<file path="src/rtl/sha_in_packer.sv">
// AXI-Stream slave that packs message words into one SHA-3 rate block, applies
// domain/pad10*1 padding on the last block and presents it in Keccak lane layout.
module sha_in_packer #(
  parameter int DATA_WIDTH = 16,
  parameter int MAX_WORDS  = 1152 / DATA_WIDTH
) (
  input  logic                   ACLK,
  input  logic                   ARESETN,
  input  logic [DATA_WIDTH-1:0]  S_TDATA,
  input  logic                   S_TVALID,
  output logic                   S_TREADY,
  input  logic                   S_TLAST,
  input  logic [1:0]             S_TUSER,
  output logic [4:0][4:0][63:0]  Dout,
  output logic                   Block_valid,
  output logic                   Block_last,
  output logic [1:0]             Mode_out,
  input  logic                   Block_ack
);

  localparam int CNT_W = $clog2(MAX_WORDS + 1);
  localparam int BPW   = DATA_WIDTH / 8;

  localparam logic [1:0] S_IDLE = 2'd0;
  localparam logic [1:0] S_FILL = 2'd1;
  localparam logic [1:0] S_PAD  = 2'd2;
  localparam logic [1:0] S_HOLD = 2'd3;

  logic [1:0]       state_q, state_d;
  logic [CNT_W-1:0] cnt_q, cnt_d;
  logic [1151:0]    blk_q, blk_d;
  logic [1:0]       mode_q, mode_d;
  logic             last_q, last_d;
  logic             pend_q, pend_d;

  logic [7:0]            rate_b;
  logic [CNT_W-1:0]      blk_words;
  logic [7:0]            pad_idx;
  logic [DATA_WIDTH-1:0] swapped;
  logic                  hs;

  function automatic logic [7:0] rate_bytes(input logic [1:0] m);
    case (m)
      2'd0:    rate_bytes = 8'd144;
      2'd1:    rate_bytes = 8'd136;
      2'd2:    rate_bytes = 8'd104;
      default: rate_bytes = 8'd72;
    endcase
  endfunction

  function automatic logic [CNT_W-1:0] words_per_block(input logic [1:0] m);
    case (m)
      2'd0:    words_per_block = CNT_W'(1152 / DATA_WIDTH);
      2'd1:    words_per_block = CNT_W'(1088 / DATA_WIDTH);
      2'd2:    words_per_block = CNT_W'(832 / DATA_WIDTH);
      default: words_per_block = CNT_W'(576 / DATA_WIDTH);
    endcase
  endfunction

  assign rate_b    = rate_bytes(mode_q);
  assign blk_words = words_per_block(mode_q);
  assign pad_idx   = 8'(cnt_q) * 8'(BPW);

  assign S_TREADY    = ARESETN && ((state_q == S_IDLE) || (state_q == S_FILL));
  assign Block_valid = (state_q == S_HOLD);
  assign Block_last  = (state_q == S_HOLD) && last_q;
  assign Mode_out    = mode_q;

  // Stream bytes arrive big-endian within each halfword; swap to message byte order.
  always_comb begin
    swapped = '0;
    for (int h = 0; h < DATA_WIDTH / 16; h++) begin
      swapped[16*h +: 16] = {S_TDATA[16*h +: 8], S_TDATA[16*h+8 +: 8]};
    end
  end

  always_comb begin
    state_d = state_q;
    cnt_d   = cnt_q;
    blk_d   = blk_q;
    mode_d  = mode_q;
    last_d  = last_q;
    pend_d  = pend_q;
    hs      = S_TVALID && S_TREADY;

    if (hs) begin
      for (int k = 0; k < MAX_WORDS; k++) begin
        if (cnt_q == CNT_W'(k)) blk_d[k*DATA_WIDTH +: DATA_WIDTH] = swapped;
      end
    end

    case (state_q)
      S_IDLE: begin
        if (hs) begin
          mode_d  = S_TUSER;
          cnt_d   = cnt_q + 1'b1;
          last_d  = 1'b0;
          pend_d  = 1'b0;
          state_d = S_TLAST ? S_PAD : S_FILL;
        end
      end
      S_FILL: begin
        if (hs) begin
          if (cnt_q == blk_words - 1'b1) begin
            // Full block: a coincident TLAST defers padding to an extra block.
            state_d = S_HOLD;
            last_d  = 1'b0;
            pend_d  = S_TLAST;
          end else begin
            cnt_d = cnt_q + 1'b1;
            if (S_TLAST) state_d = S_PAD;
          end
        end
      end
      S_PAD: begin
        for (int i = 0; i < 144; i++) begin
          if (pad_idx == 8'(i))              blk_d[8*i +: 8] = 8'h06;
          if ((rate_b - 8'd1) == 8'(i))      blk_d[8*i + 7]  = 1'b1;
        end
        last_d  = 1'b1;
        state_d = S_HOLD;
      end
      default: begin
        if (Block_ack) begin
          blk_d = '0;
          cnt_d = '0;
          if (pend_q) begin
            pend_d  = 1'b0;
            state_d = S_PAD;
          end else if (last_q) begin
            state_d = S_IDLE;
          end else begin
            state_d = S_FILL;
          end
        end
      end
    endcase
  end

  always_ff @(posedge ACLK) begin
    if (!ARESETN) begin
      state_q <= S_IDLE;
      cnt_q   <= '0;
      blk_q   <= '0;
      mode_q  <= 2'd0;
      last_q  <= 1'b0;
      pend_q  <= 1'b0;
    end else begin
      state_q <= state_d;
      cnt_q   <= cnt_d;
      blk_q   <= blk_d;
      mode_q  <= mode_d;
      last_q  <= last_d;
      pend_q  <= pend_d;
    end
  end

  // Block lane L lands on Dout[(24-L)%5][(24-L)/5]; capacity lanes 18..24 stay zero.
  always_comb begin
    Dout = '0;
    for (int l = 0; l < 18; l++) begin
      Dout[(24-l)%5][(24-l)/5] = blk_q[64*l +: 64];
    end
  end

endmodule
</file>
<file path="config.mk">
export PLATFORM = asap7
export DESIGN_NAME = sha_in_packer
export DESIGN_NICKNAME = d
export VERILOG_FILES = /design/src/rtl/sha_in_packer.sv
export SDC_FILE = /design/constraint.sdc
export NUM_CORES = 2
export LEC_CHECK = 0
export BUFFER_PORTS_ARGS = -buffer_cell BUFx4_ASAP7_75t_R
export CAP_MARGIN = 20
export CORE_AREA = 1 1 54.1 54.3
export CORNER = BC
export DETAILED_ROUTE_END_ITERATION = 7
export DIE_AREA = 0 0 55.1 55.3
export MAX_ROUTING_LAYER = M5
export SKIP_LAST_GASP = 1
export SLEW_MARGIN = 5
export SYNTH_ARGS = -nofsm -noshare
export SYNTH_HDL_FRONTEND = slang
export SYNTH_SLANG_ARGS = --single-unit
</file>
<file path="constraint.sdc">
# times in ps, capacitances in fF
create_clock -name ACLK -period 270 [get_ports ACLK]
set_input_delay 27 -clock ACLK [delete_from_list [all_inputs] [get_ports ACLK]]
set_output_delay 27 -clock ACLK [all_outputs]
set_load 1 [all_outputs]
</file>
Word-level counts from Yosys, hierarchy flattened:

Cells that the tools add are included.

* input bits: 23
* bits in registers: 1165
* output and inout bits: 1605
* latch bits: 0
* bits in read-only memories: 0
* memories kept: 0
* word-level logic and storage cells: 568
* memory bits (writable): 0

* shifts and indexed selects: 0
* add/sub/neg operators: 3
* reductions and logical operators: 18
* div/mod/pow operators: 0
* equal/unequal tests: 225
* multipliers: 0
* mux-type cells: 315
* bitwise operators: 1
* $lt $le $gt $ge: 0

Operator list (count)
* 2-to-1 mux 1152 bit: 2
* case mux 1152 bit (2 select lines): 1
* 2-to-1 mux 16 bit: 72
* 2-to-1 mux 8 bit: 72
* == test 8 x 7 -> 1 bit (second input constant): 64
* == test 8 x 6 -> 1 bit (second input constant): 32
* == test 7 x 6 -> 1 bit (second input constant): 32
* 2-to-1 mux 1 bit: 151
* == test 8 x 5 -> 1 bit (second input constant): 16
* == test 8 bit (second input constant): 16
* == test 7 x 5 -> 1 bit (second input constant): 16
* == test 8 x 4 -> 1 bit (second input constant): 8
* == test 7 x 4 -> 1 bit (second input constant): 8
* == test 7 bit (second input constant): 8
* case mux 7 bit (3 select lines): 2
* == test 8 x 3 -> 1 bit (second input constant): 4
* == test 7 x 3 -> 1 bit (second input constant): 4
* 2-to-1 mux 7 bit: 4
* case mux 8 bit (3 select lines): 1
* == test 8 x 2 -> 1 bit (second input constant): 2
* logical NOT 8 bit: 2
* == test 7 x 2 -> 1 bit (second input constant): 2
* 2-to-1 mux 2 bit: 7
* AND reduction 5 bit: 2
* other kinds (23): 34

Longest topological paths before layout:

* word-level depth: 8
* gate-level depth with buffers: 10
* mapped depth without buffers: 6

Worst setup path before layout:

Ideal clock, no wire load.

* path type: reg2reg
* start point: register cnt_q[2]
* end point: register blk_q[1084]
* setup time: 15.2 ps
* arrival: 213.6 ps
* path buffers: 3
* required time: 254.8 ps
* period minus slack after synthesis: 228.8 ps
* cell stages (with the launch flop): 9
* slack: 41.2 ps
* cells stage by stage: DFFHQNx1 BUFx4f AND4x1 NAND2x2 OR2x2 BUFx3 BUFx3 NAND2x1 OA211x2

* longest elaborated chain between the ends: 5

RTL lines
* start, declared: RTL line 30 `logic [CNT_W-1:0] cnt_q, cnt_d;`
* start signal, assigned: RTL line 150 `cnt_q <= cnt_d;`
* == test 7 bit *: RTL line 88 `if (cnt_q == CNT_W'(k)) blk_d[k*DATA_WIDTH +: DATA_WIDTH] = swapped;`
* 2-to-1 mux 16 bit *: RTL line 88
* 2-to-1 mux 1152 bit *: RTL line 86 `if (hs) begin`
* 2-to-1 mux 1152 bit: RTL line 124 `if (Block_ack) begin`
* case mux 1152 bit (2 select lines) *: RTL line 92 `case (state_q)`
* end signal, assigned: RTL line 151 `blk_q <= blk_d;`
* end, declared: RTL line 31 `logic [1151:0] blk_q, blk_d;`

Mark *: on every way between the ends. The rest lies on a longest branch, timed or not.
A chain may end at the register's enable or synchronous reset.

Worst setup path after layout:

* start point: register cnt_q[5]
* end point: register blk_q[977]

* longest elaborated chain between the ends: 5
* elaborated cells between the ends (all ways): 6
* those cells by class: eq/ne (1); mux (5)

RTL lines (RTL line)
* == test 7 x 6 -> 1 bit *: 88, 117
* 2-to-1 mux 16 bit: 88
* 2-to-1 mux 1152 bit: 86
* 2-to-1 mux 1152 bit or 2-to-1 mux 8 bit (tied branches): 124, 117
* case mux 1152 bit (2 select lines) *: 92

Marked as above.

==> results.json <==
{
  "numPlacedInstances": 7544,
  "crit_buf_inv": 2,
  "period_share_pct": 98.1,
  "firstDrtPassIters": 6,
  "synthCells": 5994,
  "whs_ps": 19.4,
  "io_buffers": 1179,
  "status": "complete, no violations",
  "routedLengthm2_um": 12100,
  "cts_buffers": 66,
  "dp_hpwl_um": 22900,
  "ff2ff_setup_slack_ps": 5,
  "tightest_slew_ps": 182,
  "p_per_area_nw_per_um2": 15400,
  "start_util_pct": 26.4,
  "synth_area_um2": 746,
  "grt_pass1_wl_um": 39400,
  "fp.dieArea_um2": 3050,
  "min_period_ps": 265,
  "utilization_pct": 32.0,
  "n_antenna_cell": 0,
  "drc_errors": 0,
  "cts_tree": "done",
  "p_total_mw": 13.9,
  "fin_area_um2": 902,
  "p_sw_mw": 3.21,
  "fillCellCount": 12600,
  "cp_data_required_time_ps": 338,
  "die_x_um": 55.1,
  "clock_sinks": 1165,
  "switching_share_pct": 23.1,
  "pin_count": 1628,
  "grt.total_usage_pct": 14.6,
  "hold_class": "in2reg",
  "relSlewSlack_pct": 43.3,
  "skew_ps": 8.01,
  "grt_max_degree": 100,
  "end_kind": "flop",
  "reg2reg_depth": 7,
  "internal-power_mw": 10.7,
  "routed-via-count": 58700,
  "path_cells": "INVx3 -> AND3x2 -> BUFx3 -> NAND2x2 -> OR2x2 -> AO32x1 -> AND2x2",
  "die_y_um": 55.3,
  "cts_root_buffer": "BUFx16f",
  "postSynthAreaPerCell_um2": 0.124,
  "power_frac_seq_pct": 47.2,
  "drt-total-wl_um": 30200,
  "gp_congestion": 0.647,
  "critPathLaunchType": "flop",
  "seq_area_frac_synth_pct": 45.5,
  "cp.depth": 7,
  "startpoint": "cnt_q[5]",
  "cp_top_family": "simple AND/OR/NAND/NOR gates",
  "combPwrFrac_pct": 5.3,
  "synth.distinct_cells": 38,
  "nets": 7099,
  "power.share.clock_pct": 47.5,
  "clk-insertion-delay-late_ps": 77,
  "r2r_start": "cnt_q[5]",
  "antenna_left": 0,
  "yosysTopAreaCell": "DFFHQNx1",
  "drt_iter0_markers": 1415,
  "clk_pin_slew_worst_paths_ps": 14,
  "coreArea_um2": 2820,
  "synth.area.top_cells": "DFFHQNx1 46%, OA211x2 11%, BUFx2 7.9%",
  "slew_viol_final": 0,
  "layout-drive-gt1-share_pct": 42.3,
  "cp-endpoint": "blk_q[977]",
  "grt_overflow": 0,
  "p_leak_nw": 627,
  "setup_viol": 0,
  "critical_path_class": "reg2reg",
  "crit_fanout": 17,
  "rsz0062_at_grt": "yes",
  "routed_via_density": 7.60,
  "final_cell_count_no_fill": 7721,
  "grt_pass1_vias": 50200,
  "synth-warning-count": 1,
  "ir_drop_uv": 9030,
  "clockBufferDepth": 3,
  "synth_top_area_share_pct": 45.5,
  "slowest_stage": "DFFHQNx2",
  "syn2layout_area_growth_pct": 21.0,
  "drv_cap": 0,
  "worstPathArrival_ps": 333,
  "place_area_um2": 857,
  "r2r_end": "blk_q[977]",
  "wire_per_inst_um": 3.91,
  "cpPeakStageDelay_ps": 58,
  "ctsHtreeMaxLevel": 3,
  "route.m4.wl_um": 3390,
  "fmax_mhz": 3780,
  "ys_seq_elements": 1165,
  "m3RoutedLength_um": 13500,
  "finalHoldViolCount": 0,
  "rows": 197
}
==> what timing repair did <==
| action | 4_1_cts | 5_1_grt |
|---|---|---|
| hold buffers | 51 | 0 |
| resized for setup | 2 | 20 |
| pin swaps | 0 | 9 |
| setup buffers | 0 | 2 |
| endpoints found under the setup margin | 2 | 149 |
| gates cloned | 0 | 4 |
| hold endpoints to repair | 242 | 0 |
==> metrics by stage <==
stage / worst slack [ps] / setup TNS [ps]
2_1_floorplan: 41.2 / 0
3_3_place_gp: 3.43 / 0
3_5_place_dp: 0.627 / 0
4_1_cts: 1.01 / 0
5_1_grt: -0.819 / -2.77
6_report: 5.25 / 0
==> layout by cell type, fill, tap and decap left out, types with 65 or more instances in the layout <==
cell type	synthesis	final
AND2x2	477	476
AO21x1	110	107
AO32x1	246	246
BUFx24	0	67
BUFx3	76	213
BUFx4	0	1180
BUFx6f	42	65
DFFHQNx1	1165	1163
INVx1	1168	1167
NAND2x1	616	613
OA211x2	685	685
OA21x2	69	69
OAI22x1	202	202
OR2x2	72	69
TIELOx1	1	448
==> how the worst min path moves through the flow <==
stage                            from          to  slack (ps)  depth (start not counted)
after floorplan               S_TLAST  state_q[0]          37                          2
after global placement     blk_q[414]  blk_q[414]          40                          1
after detailed placement   blk_q[414]  blk_q[414]          41                          1
after CTS                  S_TDATA[8]  blk_q[368]         0.4                          3
after global routing       S_TDATA[5]  blk_q[877]          11                          4
final                     S_TDATA[14]  blk_q[614]          19                          4
==> final cells by class <==
type,instances,area (µm²),area share [%]
clock inverter,21,5.28,0.585
tie,448,19.6,2.17
sequential,1165,340,37.6
timing repair buffer,1512,153,17.0
clock buffer,99,34.9,3.86
multi-input combinational,2707,281,31.1
tap,593,17.3,1.92
inverter,1176,51.6,5.72
==> cell usage after synthesis <==
cell type,instances
AND2x2,477
NAND2x1,616
NAND2x2,20
AND5x1,2
AO32x1,246
AOI21x1,5
OA211x2,685
INVx3,3
OR3x2,13
INVx2,4
AND3x2,3
DFFHQNx1,1165
AND2x4,4
AO221x1,2
OR3x1,66
AND3x4,3
BUFx3,76
NOR2x1,34
AOI211x1,1
AND4x1,11
OAI22x1,202
OR2x2,72
BUFx4f,17
AOI221x1,1
AO21x1,110
TIELOx1,1
OAI21x1,2
AND4x2,1
OA21x2,69
BUFx6f,42
AND3x1,40
BUFx2,811
NOR2x2,6
INVx1,1168
OR4x1,5
BUFx12f,3
INVx4,1
AO22x1,7
==> cell families after synthesis <==
| logic type | after synthesis | share of synthesized area, % |
|---|---|---|
| flops | 1165 | 45.5 |
| compound gates | 1330 | 21.1 |
| buf+inv | 2125 | 16.9 |
| other cells | 1 | 0.00586 |
| simple gates | 1373 | 16.5 |
==> routing by layer <==
metal  vias to the layer above  share of wire [%]  track usage (%)
M7                           -                  0                -
M1                       20500                  -                -
M2                       32300                 40             27.3
M6                           0                  0                -
M5                           0                3.8             2.72
M4                        1015                 11             3.80
M3                        4827                 45             21.2
==> worst register-to-register path, stage delays in order, from the launching register on <==
cell and delay, ps:
DFFHQNx2 58, INVx3 16, AND3x2 41, BUFx3 34
NAND2x2 17, OR2x2 41, AO32x1 35, AND2x2 15
==> sequential cells by signal, indices dropped and copies added (netlist names) <==
name      count
pend_q        1
blk_q      1152
cnt_q         7
state_q       2
Mode_out      2
last_q        1
==> power groups by stage <==
| stage | clock network (mW) | logic, mW | registers [mW] |
|---|---|---|---|
| 3_3_place_gp | 0 | 0.713 | 6.77 |
| 3_5_place_dp | 0 | 0.715 | 6.77 |
| 5_1_grt | 6.81 | 0.779 | 6.53 |
| 6_report | 6.59 | 0.736 | 6.54 |
| 4_1_cts | 6.63 | 0.737 | 6.55 |
| 2_1_floorplan | 0 | 0.613 | 6.76 |
No activity file was read; power rests on OpenSTA's default activity.
